### src/rtl/traffic_light_monitor_if.sv
// Observation bundle between a traffic_light controller's light bus and its monitor.
// master = whoever drives light/err_clr; slave = the monitor producing the status outputs.
interface traffic_light_monitor_if #(
    parameter int CNT_W = 8
);
    logic [1:0]       light;
    logic             err_clr;
    logic [1:0]       cur_phase;
    logic [CNT_W-1:0] dwell;
    logic [15:0]      cycle_count;
    logic             seq_err;
    logic             illegal_code;
    logic             dwell_err;
    logic             err_sticky;
    logic [1:0]       dbg_state;   // {tracking, first}

    modport master (
        output light, err_clr,
        input  cur_phase, dwell, cycle_count, seq_err, illegal_code,
               dwell_err, err_sticky, dbg_state
    );

    modport slave (
        input  light, err_clr,
        output cur_phase, dwell, cycle_count, seq_err, illegal_code,
               dwell_err, err_sticky, dbg_state
    );
endinterface

### src/rtl/traffic_light_monitor.sv
// Passive Red->Green->Yellow order and dwell-time checker for the traffic_light bus.
// Dwell min/max checking is compiled in only when TL_MON_DWELL_CHECK_EN is defined.
module traffic_light_monitor #(
    parameter int CNT_W      = 8,
    parameter int RED_MIN    = 4,
    parameter int RED_MAX    = 8,
    parameter int GREEN_MIN  = 4,
    parameter int GREEN_MAX  = 8,
    parameter int YELLOW_MIN = 2,
    parameter int YELLOW_MAX = 3
) (
    input  logic                   clock,
    input  logic                   reset,
    traffic_light_monitor_if.slave mon
);

    typedef enum logic {
        ST_SYNC  = 1'b0,
        ST_TRACK = 1'b1
    } state_t;

    localparam logic [1:0]       CODE_RED    = 2'b00;
    localparam logic [1:0]       CODE_GREEN  = 2'b01;
    localparam logic [1:0]       CODE_YELLOW = 2'b10;
    localparam logic [1:0]       CODE_ILL    = 2'b11;
    localparam logic [CNT_W-1:0] DWELL_SAT   = '1;
    localparam logic [CNT_W-1:0] DWELL_ONE   = CNT_W'(1);

    state_t           state_q, state_d;
    logic [1:0]       phase_q, phase_d;
    logic [CNT_W-1:0] dwell_q, dwell_d;
    logic             first_q, first_d;
    logic [15:0]      cycle_q, cycle_d;
    logic             seq_err_q, seq_err_d;
    logic             ill_q, ill_d;
    logic             dwell_err_q, dwell_err_d;
    logic             sticky_q, sticky_d;
    logic             legal_step;

    assign legal_step = ((phase_q == CODE_RED)    && (mon.light == CODE_GREEN))  ||
                        ((phase_q == CODE_GREEN)  && (mon.light == CODE_YELLOW)) ||
                        ((phase_q == CODE_YELLOW) && (mon.light == CODE_RED));

    always_comb begin
        state_d   = state_q;
        phase_d   = phase_q;
        dwell_d   = dwell_q;
        first_d   = first_q;
        cycle_d   = cycle_q;
        seq_err_d = 1'b0;
        ill_d     = 1'b0;

        case (state_q)
            ST_SYNC: begin
                if (mon.light == CODE_ILL) begin
                    ill_d = 1'b1;
                end else begin
                    state_d = ST_TRACK;
                    phase_d = mon.light;
                    dwell_d = DWELL_ONE;
                    first_d = 1'b1;
                end
            end
            ST_TRACK: begin
                if (mon.light == CODE_ILL) begin
                    ill_d   = 1'b1;
                    state_d = ST_SYNC;
                    phase_d = CODE_ILL;
                    dwell_d = '0;
                    first_d = 1'b0;
                end else if (mon.light == phase_q) begin
                    if (dwell_q != DWELL_SAT) dwell_d = dwell_q + DWELL_ONE;
                end else if (legal_step) begin
                    phase_d = mon.light;
                    dwell_d = DWELL_ONE;
                    first_d = 1'b0;
                    if (phase_q == CODE_YELLOW) cycle_d = cycle_q + 16'd1;
                end else begin
                    // Out-of-order change: restart on the new code as a partial phase.
                    seq_err_d = 1'b1;
                    phase_d   = mon.light;
                    dwell_d   = DWELL_ONE;
                    first_d   = 1'b1;
                end
            end
            default: state_d = ST_SYNC;
        endcase
    end

`ifdef TL_MON_DWELL_CHECK_EN
    logic        max_done_q, max_done_d;
    logic [31:0] cur_min, cur_max;
    logic [31:0] dwell_ext;

    assign dwell_ext = 32'(dwell_q);

    always_comb begin
        cur_min = 32'(RED_MIN);
        cur_max = 32'(RED_MAX);
        case (phase_q)
            CODE_GREEN: begin
                cur_min = 32'(GREEN_MIN);
                cur_max = 32'(GREEN_MAX);
            end
            CODE_YELLOW: begin
                cur_min = 32'(YELLOW_MIN);
                cur_max = 32'(YELLOW_MAX);
            end
            default: begin
                cur_min = 32'(RED_MIN);
                cur_max = 32'(RED_MAX);
            end
        endcase
    end

    // max_done_q keeps a saturated counter from pulsing again within one phase.
    always_comb begin
        dwell_err_d = 1'b0;
        max_done_d  = 1'b0;
        if ((state_q == ST_TRACK) && (mon.light != CODE_ILL)) begin
            if (mon.light == phase_q) begin
                max_done_d = max_done_q;
                if (!max_done_q && (dwell_ext == cur_max)) begin
                    dwell_err_d = 1'b1;
                    max_done_d  = 1'b1;
                end
            end else if (legal_step && !first_q && (dwell_ext < cur_min)) begin
                dwell_err_d = 1'b1;
            end
        end
    end

    always_ff @(posedge clock or posedge reset) begin
        if (reset) max_done_q <= 1'b0;
        else       max_done_q <= max_done_d;
    end
`else
    assign dwell_err_d = 1'b0;
`endif

    assign sticky_d = seq_err_d | ill_d | dwell_err_d | (sticky_q & ~mon.err_clr);

    always_ff @(posedge clock or posedge reset) begin
        if (reset) begin
            state_q     <= ST_SYNC;
            phase_q     <= CODE_ILL;
            dwell_q     <= '0;
            first_q     <= 1'b0;
            cycle_q     <= '0;
            seq_err_q   <= 1'b0;
            ill_q       <= 1'b0;
            dwell_err_q <= 1'b0;
            sticky_q    <= 1'b0;
        end else begin
            state_q     <= state_d;
            phase_q     <= phase_d;
            dwell_q     <= dwell_d;
            first_q     <= first_d;
            cycle_q     <= cycle_d;
            seq_err_q   <= seq_err_d;
            ill_q       <= ill_d;
            dwell_err_q <= dwell_err_d;
            sticky_q    <= sticky_d;
        end
    end

    assign mon.cur_phase    = phase_q;
    assign mon.dwell        = dwell_q;
    assign mon.cycle_count  = cycle_q;
    assign mon.seq_err      = seq_err_q;
    assign mon.illegal_code = ill_q;
    assign mon.dwell_err    = dwell_err_q;
    assign mon.err_sticky   = sticky_q;
    assign mon.dbg_state    = {state_q == ST_TRACK, first_q};

endmodule

### src/flat_wrapper.sv
// flat-port wrapper written by rule: the top's interface ports become plain ports
module traffic_light_monitor_flat 
#(
    parameter int CNT_W      = 8,
    parameter int RED_MIN    = 4,
    parameter int RED_MAX    = 8,
    parameter int GREEN_MIN  = 4,
    parameter int GREEN_MAX  = 8,
    parameter int YELLOW_MIN = 2,
    parameter int YELLOW_MAX = 3
)
  (clock, reset, mon_light, mon_err_clr, mon_cur_phase, mon_dwell, mon_cycle_count, mon_seq_err, mon_illegal_code, mon_dwell_err, mon_err_sticky, mon_dbg_state);
  traffic_light_monitor_if #(.CNT_W(CNT_W)) mon_i ();
  input  logic clock;
  input  logic reset;
  input wire logic [$bits(mon_i.light)-1:0] mon_light;
  input wire logic [$bits(mon_i.err_clr)-1:0] mon_err_clr;
  output wire logic [$bits(mon_i.cur_phase)-1:0] mon_cur_phase;
  output wire logic [$bits(mon_i.dwell)-1:0] mon_dwell;
  output wire logic [$bits(mon_i.cycle_count)-1:0] mon_cycle_count;
  output wire logic [$bits(mon_i.seq_err)-1:0] mon_seq_err;
  output wire logic [$bits(mon_i.illegal_code)-1:0] mon_illegal_code;
  output wire logic [$bits(mon_i.dwell_err)-1:0] mon_dwell_err;
  output wire logic [$bits(mon_i.err_sticky)-1:0] mon_err_sticky;
  output wire logic [$bits(mon_i.dbg_state)-1:0] mon_dbg_state;
  assign mon_i.light = mon_light;
  assign mon_i.err_clr = mon_err_clr;
  assign mon_cur_phase = mon_i.cur_phase;
  assign mon_dwell = mon_i.dwell;
  assign mon_cycle_count = mon_i.cycle_count;
  assign mon_seq_err = mon_i.seq_err;
  assign mon_illegal_code = mon_i.illegal_code;
  assign mon_dwell_err = mon_i.dwell_err;
  assign mon_err_sticky = mon_i.err_sticky;
  assign mon_dbg_state = mon_i.dbg_state;
  traffic_light_monitor #(.CNT_W(CNT_W), .RED_MIN(RED_MIN), .RED_MAX(RED_MAX), .GREEN_MIN(GREEN_MIN), .GREEN_MAX(GREEN_MAX), .YELLOW_MIN(YELLOW_MIN), .YELLOW_MAX(YELLOW_MAX)) u_core (.clock(clock), .reset(reset), .mon(mon_i));
endmodule
### config.mk
export PLATFORM = asap7
export DESIGN_NAME = traffic_light_monitor_flat
export DESIGN_NICKNAME = d
export VERILOG_FILES = /design/src/rtl/traffic_light_monitor_if.sv /design/src/rtl/traffic_light_monitor.sv /design/src/flat_wrapper.sv
export SDC_FILE = /design/constraint.sdc
export NUM_CORES = 1
export LEC_CHECK = 0
export ABC_AREA = 0
export BUFFER_PORTS_ARGS = -buffer_cell BUFx2_ASAP7_75t_R
export CAP_MARGIN = 20
export CORE_ASPECT_RATIO = 1.25
export CORE_MARGIN = 1
export CORE_UTILIZATION = 50
export CORNER = BC
export DETAILED_ROUTE_END_ITERATION = 12
export HOLD_SLACK_MARGIN = 10.0
export PLACE_DENSITY = 0.84
export SYNTH_ARGS = -nofsm -noshare
export SYNTH_HDL_FRONTEND = slang
export SYNTH_SLANG_ARGS = --single-unit
### constraint.sdc
# times in ps, capacitances in fF
create_clock -name clock -period 260 [get_ports clock]
set_input_delay 52 -clock clock [delete_from_list [all_inputs] [get_ports clock]]
set_output_delay 52 -clock clock [all_outputs]
set_load 1 [all_outputs]
==> results of run 1 <==
-- cells in the mapped netlist (2+ instances only) --
cell type | count | share of area, %
OR2x2 | 4 | 1.4
XNOR2x2 | 9 | 5.9
OR4x1 | 4 | 1.7
XOR2x2 | 2 | 1.3
DFFASRHQNx1 | 31 | 48
BUFx3 | 3 | 1.1
OAI21x1 | 5 | 2.4
OR3x1 | 14 | 5.0
AND2x2 | 6 | 2.1
NOR2x1 | 8 | 2.9
AO32x1 | 2 | 0.95
INVx1 | 35 | 6.2
OR5x1 | 3 | 1.4
XNOR2x1 | 4 | 2.9
AND3x1 | 3 | 1.1
AO21x1 | 8 | 2.9
NAND2x1 | 5 | 1.8
BUFx2 | 6 | 1.8
OA21x2 | 8 | 3.3
-- cell type report --
class                      count  area, sq um
clock inverter                 1      0.07290
tap                           56        1.633
clock buffer                   7       0.7727
fill                         256        16.55
inverter                      36        1.589
timing repair buffer          39        2.901
multi-input combinational     94        10.28
sequential                    31        11.75
tie                           32        1.400
-- through the flow --
step | setup slack (ps) | hold slack [ps] | std cells
CTS | 37.98 | 31.97 | 296
global placement | 44.62 | 41.90 | 288
detailed placement | 41.25 | 42.71 | 288
global route | 33.62 | 31.50 | 296
finish | 37.79 | 33.79 | 296
floorplan | 39.18 | 41.09 | 203
-- layer usage --
layer / part of all wire [%] / global-route usage [%]
M7: 0 / 0
M6: 0 / 0
M5: 4.0 / 2.466
M4: 11 / 3.652
M3: 49 / 12.57
M2: 36 / 13.34
-- logic make-up (layout without fill, tap and decap cells) --
| kind of cell | count (synthesis) | in the layout |
|---|---|---|
| compound gates | 30 | 30 |
| other cells | 2 | 32 |
| xor+xnor | 15 | 15 |
| buf+inv | 46 | 83 |
| flops | 31 | 31 |
| simple gates | 49 | 49 |
-- registers in the layout (all words and copies together), names as in the netlist --
signal	count
u_core.mon.cur_phase	2
u_core.mon.cycle_count	16
u_core.mon.illegal_code	1
u_core.first_q	1
u_core.mon.seq_err	1
u_core.mon.err_sticky	1
u_core.state_q	1
u_core.mon.dwell	8
-- path summary, 6_finish.rpt --
check                                      startpoint                          to  slack (ps)
setup / recovery                       u_core.state_q   u_core.mon.cycle_count[7]          38
hold / removal                           mon_light[0]     u_core.mon.cur_phase[0]          34
setup reg to reg                       u_core.state_q   u_core.mon.cycle_count[7]          38
hold reg to reg            u_core.mon.cycle_count[15]  u_core.mon.cycle_count[15]          43
max in group asynchronous                       reset   u_core.mon.cycle_count[4]         159
min in group asynchronous                       reset         u_core.mon.dwell[6]          38
-- power by group through the flow --
stage / clock (W) / sequential [W] / combinational (W)
finish: 0.000135 / 0.000182 / 0.000107
global route: 0.000142 / 0.000184 / 0.000112
CTS: 0.000137 / 0.000182 / 0.000108
detailed placement: 0 / 0.000186 / 0.000108
global placement: 0 / 0.000186 / 0.000107
floorplan: 0 / 0.000183 / 0.0000809
==> metrics, run 1 <==
vias in the first global route 1552; FFs w/ async S/R, synth 100.0%; Post-Syn Area 24.55 sq um; Num CTS Buffers 5; Worst EP required 285 ps; pin count of the biggest net entering global routing 19; Final Power 0.0004233 W; sequential fraction of the synthesis area 47.86%; DRC viols 0; antenna-violating nets left 0; CTS max path bufs 2; clk root buf BUFx2; final core occ 64.75%; relative slew slack 62.93%; final instance area 30.40 sq um; Final min period 222.2 ps; GR Overflow Total 0; via count 1669; Detailed Routing Iterations Pass 1 2; max cap viols 0; Row Count 28; Ys Warns 1; R2R cell count 5; sw frac 31.53%; hold-critical path depth 2; vias per inst 5.639; layout cell share with drive strength beyond 1 32.92%; cts hold-fix bufs 0; Worst VDD drop 2693 uV; # setup viols final 0; Total GRT Usage 6.498%; post-layout net count 244; post-CTS resize count 0; TritonCTS clock tree built; WS Path Type flip-flop to flip-flop; post-synthesis xor/xnor area fraction 10.04%; IO Port Bufs 35; M4 Routed Length 44 microns; Antenna Cells 0; commonest non-fill, non-tap cell in the layout BUFx2; Int Pwr 0.0002898 W; Final Max Slew Viols 0; Die ar. 81.30 sq um; CP dominant cell by count OR3x1; PD cells 13930 nW/um^2; status finished clean; RSZ-0062 raised after global routing false; CP top delay family simple AND/OR/NAND/NOR gates; Startpoint Class flip-flop; Die W 8.267 microns; I/O pin count 37; worst-margin pin slew 118.6 ps; worst endpoint data arrival time 247 ps; Starting Density 52.30%; sequential share of power 43.0%; Compound-Gate Fraction of Synth Area 13.60%; Core Region 46.95 sq um; adder-cell share of the synthesized area 0%; Final Cycle Share 85.47%; drt initial violations 20; commonest cells after routing, fill and taps aside BUFx2, INVx1, DFFASRHQNx1, TIEHIx1, OR3x1; first-pass GRT wire length 672 microns; CP Cell Sequence OR2x2 -> OR5x1 -> OR3x1 -> OR3x1 -> XNOR2x2; final hold vios 0; Worst Skew 3.395 ps; Area Growth Syn to Fin 23.81%; CP max-delay cell DFFASRHQNx1; Max Freq 4500 MHz; cells after synthesis 173; Clock transition at path regs 22 ps; leakage 14.66 nW; simple-gate portion of the synthesized area 18.23%; combinational power share 25.2%; hpwl dp 324.6 microns; placed cell area 29.55 sq um; # Post-CTS Setup Buffers 0; Avg Cell Area, Syn 0.1419 sq um; GPL Wtd Cong 0.5008; crit path buf inv count 0; ys flop type DFFASRHQNx1; CP Capture Type flip-flop; Clock power frac 31.9%; die span in y 9.834 microns; M2 WL 147 microns; Clock Sinks 31; later-pin clock latency in the skew report 37 ps; #FFs+latches synth 31; mean routed wirelength per cell 1.368 microns; Hold Path Class input pin to flip-flop; M3 wire length 197 microns; instance count on the critical path 5; Worst Path Max Fanout 8; final WL 405 microns; Setup TNS Final 0 ps; H-Tree Depth 2; Sw Pwr 0.0001335 W; largest family of logic cells by synthesized area simple AND/OR/NAND/NOR gates; Crit path largest cell delay 58 ps; Unique masters post-synth 32
(Power assumes the default switching activity.)
==> run 2, diff against run 1 <==
Settings changed: REMOVE_ABC_BUFFERS from default to 1.
==> run 2 against run 1 <==
Compared with the run above:
- critical path depth unchanged
- critical endpoint unchanged
- maximum frequency decreased by 0.70%
- critical path type unchanged
- clock power decreased by 10%
- largest power group unchanged
- largest cell class unchanged
==> metrics, run 2 (synthesized netlist as in run 1, its figures left out) <==
status finished clean; Final min period 223.8 ps (+1.569 ps); DRC viols 0 (unchanged); instance count on the critical path 5 (unchanged); R2R cell count 5 (unchanged); Final Max Slew Viols 0 (unchanged); final WL 423 microns (+4.4%); GR Overflow Total 0 (unchanged); Core Region 46.95 sq um (unchanged); Worst EP required 284 ps (about the same); antenna-violating nets left 0 (unchanged); Worst Path Max Fanout 8 (unchanged); Num CTS Buffers 5 (unchanged); Clock Sinks 31 (unchanged); pin count of the biggest net entering global routing 19 (unchanged); max reg flops 16 (unchanged); post-layout net count 244 (unchanged); max cap viols 0 (unchanged); Detailed Routing Iterations Pass 1 2 (unchanged); CTS max path bufs 2 (unchanged); CP Capture Type flip-flop; PD cells 13520 nW/um^2 (-2.9%); vias per inst 5.801 (+2.9%); vias in the first global route 1539 (-0.84%); Die W 8.267 microns (unchanged); hpwl dp 330.3 microns (+1.8%); relative slew slack 70.89% (+8.0 points); post-CTS resize count 0 (unchanged); CP max-delay cell DFFASRHQNx1; CP dominant cell by count OR3x1; commonest cells after routing, fill and taps aside BUFx2, INVx1, DFFASRHQNx1, TIEHIx1, OR3x1; mean routed wirelength per cell 1.429 microns (+4.4%); H-Tree Depth 2 (unchanged); # setup viols final 0 (unchanged); Worst VDD drop 3189 uV (+18%); Crit path largest cell delay 58 ps (about the same); Final Cycle Share 86.07% (+0.60 points); worst endpoint data arrival time 248 ps (about the same); I/O pin count 37 (unchanged); Starting Density 52.30% (unchanged); crit path buf inv count 0 (unchanged); Hold WS 32.42 ps (-1.365 ps); drt initial violations 53 (+170%); Startpoint Class flip-flop; Setup TNS Final 0 ps (unchanged); RSZ-0062 raised after global routing false; R2R Path End u_core.mon.cycle_count[7]; commonest non-fill, non-tap cell in the layout BUFx2; worst-margin pin slew 93.15 ps (-25.48 ps); final hold vios 0 (unchanged); Die ar. 81.30 sq um (unchanged); WS Path Type flip-flop to flip-flop; Hold Path Class input pin to async pin; Worst Skew 2.879 ps (-0.5157 ps); # Post-CTS Setup Buffers 0 (unchanged); TritonCTS clock tree built; r2r setup slk 36 ps (-2 ps); cts hold-fix bufs 0 (unchanged); IO Port Bufs 35 (unchanged); Row Count 28 (unchanged); later-pin clock latency in the skew report 36 ps (about the same); CP Cell Sequence OR2x2 -> OR5x1 -> OR3x1 -> OR3x1 -> XNOR2x2; Reg-to-Reg Start u_core.state_q; first-pass GRT wire length 702 microns (+4.5%); Antenna Cells 0 (unchanged); leakage 14.55 nW (-0.78%); clk root buf BUFx2; Area Growth Syn to Fin 23.40%; die span in y 9.834 microns (unchanged); via count 1717 (+2.9%); GPL Wtd Cong 0.4910 (-2.0%); Total GRT Usage 6.755% (+0.26 points); Max Freq 4469 MHz (-0.70%); Clock transition at path regs 21 ps (-2 ps); CP top delay family simple AND/OR/NAND/NOR gates; layout cell share with drive strength beyond 1 32.92% (unchanged)
run 2: cell count changes in the layout (fill, tap and decap cells not counted), sizes merged:
cell  delta
BUF      +1
INV      -1
run 2: final cells by class:
class / count / area (sq um)
Tap cell: 56 / 1.633
Inverter: 36 / 1.589
Fill cell: 271 / 16.65
Multi-Input combinational cell: 94 / 10.28
Tie cell: 32 / 1.400
Sequential cell: 31 / 11.75
Timing Repair Buffer: 39 / 2.901
Clock buffer: 8 / 0.7436
run 2: report_power, final:
part           switching, W  internal, W
clock network     0.0000592    0.0000614
logic             0.0000501    0.0000573
registers         0.0000199     0.000162
total              0.000129     0.000280
run 2: worst max-delay path by stage:
| stage | start | to | slack (ps) |
|---|---|---|---|
| after CTS | u_core.state_q | u_core.mon.cycle_count[7] | 37 |
| after global routing | u_core.state_q | u_core.mon.cycle_count[7] | 34 |
| after floorplan | u_core.mon.cur_phase[1] | u_core.mon.cycle_count[7] | 29 |
| after global placement | u_core.state_q | u_core.mon.cycle_count[7] | 44 |
| after detailed placement | u_core.state_q | u_core.mon.cycle_count[7] | 40 |
| final | u_core.state_q | u_core.mon.cycle_count[7] | 36 |
run 2: metrics by stage:
step / setup slack, ps / std cells / utilization (%) / power, W / cell area (sq um)
3_3_place_gp: 44.01 / 288 / 62.95 / 0.0002921 / 29.55
4_1_cts: 36.69 / 296 / 64.53 / 0.0004122 / 30.30
3_5_place_dp: 40.49 / 288 / 62.95 / 0.0002935 / 29.55
6_report: 36.22 / 296 / 64.53 / 0.0004095 / 30.30
5_1_grt: 33.56 / 296 / 64.53 / 0.0004229 / 30.30
2_1_floorplan: 28.79 / 193 / - / 0.0002584 / 25.02
run 2: metal layers:
layer  vias to the layer above  wire, microns  share of wire, %  global-route usage (%)
M4                          21             45                11                   2.315
M5                           0             18               4.3                   3.095
M1                         649              -                 -                       -
M3                         113            215                51                   13.10
M7                           -              0                 0                       0
M2                         934            144                34                   14.75
M6                           0              0                 0                       0
==> run 3, diff against run 2 <==
Settings changed: CELL_PAD_IN_SITES_DETAIL_PLACEMENT from default to 0, CELL_PAD_IN_SITES_GLOBAL_PLACEMENT from default to 2, CORE_UTILIZATION 50 to 36, PLACE_DENSITY 0.84 to 0.9.
==> run 3 against run 2 <==
Compared with the run above:
- via count fell by 2.2%
- maximum frequency rose by 1.7%
- critical path depth did not move
- critical endpoint unchanged
- largest cell class unchanged
==> metrics, run 3 (synthesized netlist as in run 1, its figures left out) <==
post-CTS resize count 0 (unchanged); sequential share of power 44.2% (-0.2 points); final setup margin 40.02 ps (+3.795 ps); r2r setup slk 40 ps (+4 ps); hpwl dp 336.2 microns (+1.8%); commonest cells after routing, fill and taps aside BUFx2, INVx1, DFFASRHQNx1, TIEHIx1, OR3x1; pre-CTS setup slack 32.49 ps (-7.999 ps); Clock Sinks 31 (unchanged); Clock transition at path regs 21 ps (about the same); Core Region 65.44 sq um (+39%); pin count of the biggest net entering global routing 20 (+1); clk root buf BUFx2; Row Count 33 (+18%); layout cell share with drive strength beyond 1 32.92% (unchanged); Clock power frac 29.5% (about the same); vias in the first global route 1590 (+3.3%); RSZ-0062 raised after global routing false; TritonCTS clock tree built; CP max-delay cell OR5x1; M4 global-route usage 2.254% (-0.061 points); mean routed wirelength per cell 1.369 microns (-4.2%); M2 global-route usage 10.19% (-4.6 points); Antenna Cells 0 (unchanged); Reg-to-Reg Start u_core.mon.cur_phase[1]; worst-margin pin slew 115.8 ps (+22.62 ps); post-layout net count 244 (unchanged); # setup viols final 0 (unchanged); die span in y 11.23 microns (+14%); sw frac 31.55% (about the same); Area Growth Syn to Fin 24.58%; I/O pin count 37 (unchanged); Startpoint Class flip-flop; Max Freq 4546 MHz (+1.7%); WS Path Type flip-flop to flip-flop; CP Capture Type flip-flop; Starting Density 37.52% (-15 points); Worst VDD drop 3487 uV (+9.3%); crit path buf inv count 0 (unchanged); max reg flops 16 (unchanged); final hold vios 0 (unchanged); IO Port Bufs 35 (unchanged); Final Cycle Share 84.61% (-1.5 points); Final Max Slew Viols 0 (unchanged); Die ar. 105.4 sq um (+30%); drt initial violations 7 (-87%); cts hold-fix bufs 0 (unchanged); fillers 390 (+44%); Detailed Routing Iterations Pass 1 2 (unchanged); combinational power share 26.3% (about the same); GPL Wtd Cong 0.5400 (+10%); first-pass GRT wire length 699 microns (-0.43%); Hold Path Class input pin to flip-flop; Worst EP required 283 ps (about the same); DRC viols 0 (unchanged); Int Pwr 0.0002805 W (about the same); later-pin clock latency in the skew report 36 ps (about the same); CTS max path bufs 2 (unchanged); Total GRT Usage 5.193% (-1.6 points); Setup TNS Final 0 ps (unchanged); timing endpoint of the critical path u_core.mon.cycle_count[7]; leakage 14.47 nW (-0.56%); Crit path largest cell delay 48 ps (-10 ps); Final min period 220.0 ps (-3.795 ps); antenna-violating nets left 0 (unchanged); Worst Path Max Fanout 8 (unchanged); via count 1680 (-2.2%); Die W 9.386 microns (+14%); commonest non-fill, non-tap cell in the layout BUFx2; max cap viols 0 (unchanged); worst endpoint data arrival time 243 ps (-4 ps); CP dominant cell by count OR3x1; CP top delay family simple AND/OR/NAND/NOR gates; relative slew slack 63.82% (-7.1 points); CP Cell Sequence OR2x2 -> OR5x1 -> OR3x1 -> OR3x1 -> XNOR2x2; Top Usage Layer GRT M3; R2R Path End u_core.mon.cycle_count[7]; instance count on the critical path 5 (unchanged); Hold WS 33.15 ps (+0.7239 ps); Sw Pwr 0.0001293 W (+0.11%); Global Route M3 Usage 11.09% (-2.0 points); vias per inst 5.490 (-5.4%); PD cells 13400 nW/um^2 (-0.87%); GR Overflow Total 0 (unchanged); Worst Skew 3.311 ps (+0.4319 ps); crit path launch u_core.mon.cur_phase[1]; status finished clean; R2R cell count 5 (unchanged); final WL 419 microns (-0.95%); # Post-CTS Setup Buffers 0 (unchanged); H-Tree Depth 2 (unchanged); Num CTS Buffers 5 (unchanged)
run 3: cell counts in the layout (fill, tap and decap cells not counted):
Identical to the previous run, type by type.
run 3: worst min-delay path by stage:
stage	from	end	slack (ps)	cells after the start
after detailed placement	u_core.mon.cycle_count[15]	u_core.mon.cycle_count[15]	42	2
after global routing	mon_light[0]	u_core.mon.cur_phase[0]	31	2
after CTS	mon_light[0]	u_core.mon.cur_phase[0]	32	2
after floorplan	u_core.first_q	u_core.first_q	41	1
final	mon_light[0]	u_core.mon.cur_phase[0]	33	2
after global placement	u_core.mon.cycle_count[15]	u_core.mon.cycle_count[15]	42	2
run 3: through the flow:
stage | utilization (%) | std cells | total power [W] | instance area (sq um)
floorplan | - | 193 | 0.0002584 | 25.02
global placement | 45.61 | 298 | 0.0002941 | 29.85
detailed placement | 45.61 | 298 | 0.0002944 | 29.85
CTS | 46.75 | 306 | 0.0004138 | 30.59
global route | 46.75 | 306 | 0.0004274 | 30.59
finish | 46.75 | 306 | 0.0004099 | 30.59
run 3: area by class of cell:
cell class | instances | area, sq um | share of cell area, %
tie | 32 | 1.400 | 4.576
sequential | 31 | 11.75 | 38.42
clock buffer | 8 | 0.7436 | 2.431
multi-input combinational | 94 | 10.28 | 33.60
timing repair buffer | 39 | 2.901 | 9.485
tap | 66 | 1.925 | 6.292
inverter | 36 | 1.589 | 5.195
run 3: power by group through the flow:
| stage | Clock (W) | Combinational [W] | Sequential [W] |
|---|---|---|---|
| final | 0.000121 | 0.000108 | 0.000181 |
| after global routing | 0.000130 | 0.000114 | 0.000183 |
| after CTS | 0.000123 | 0.000109 | 0.000182 |
| after detailed placement | 0 | 0.000109 | 0.000186 |
| after global placement | 0 | 0.000108 | 0.000186 |
| after floorplan | 0 | 0.0000737 | 0.000185 |
run 3: per-layer routing:
metal  wire (microns)  vias to the layer above
M1                  -                      649
M2                149                      914
M3                212                       94
M4                 40                       23
M5                 17                        0
M6                  0                        0
M7                  0                        -
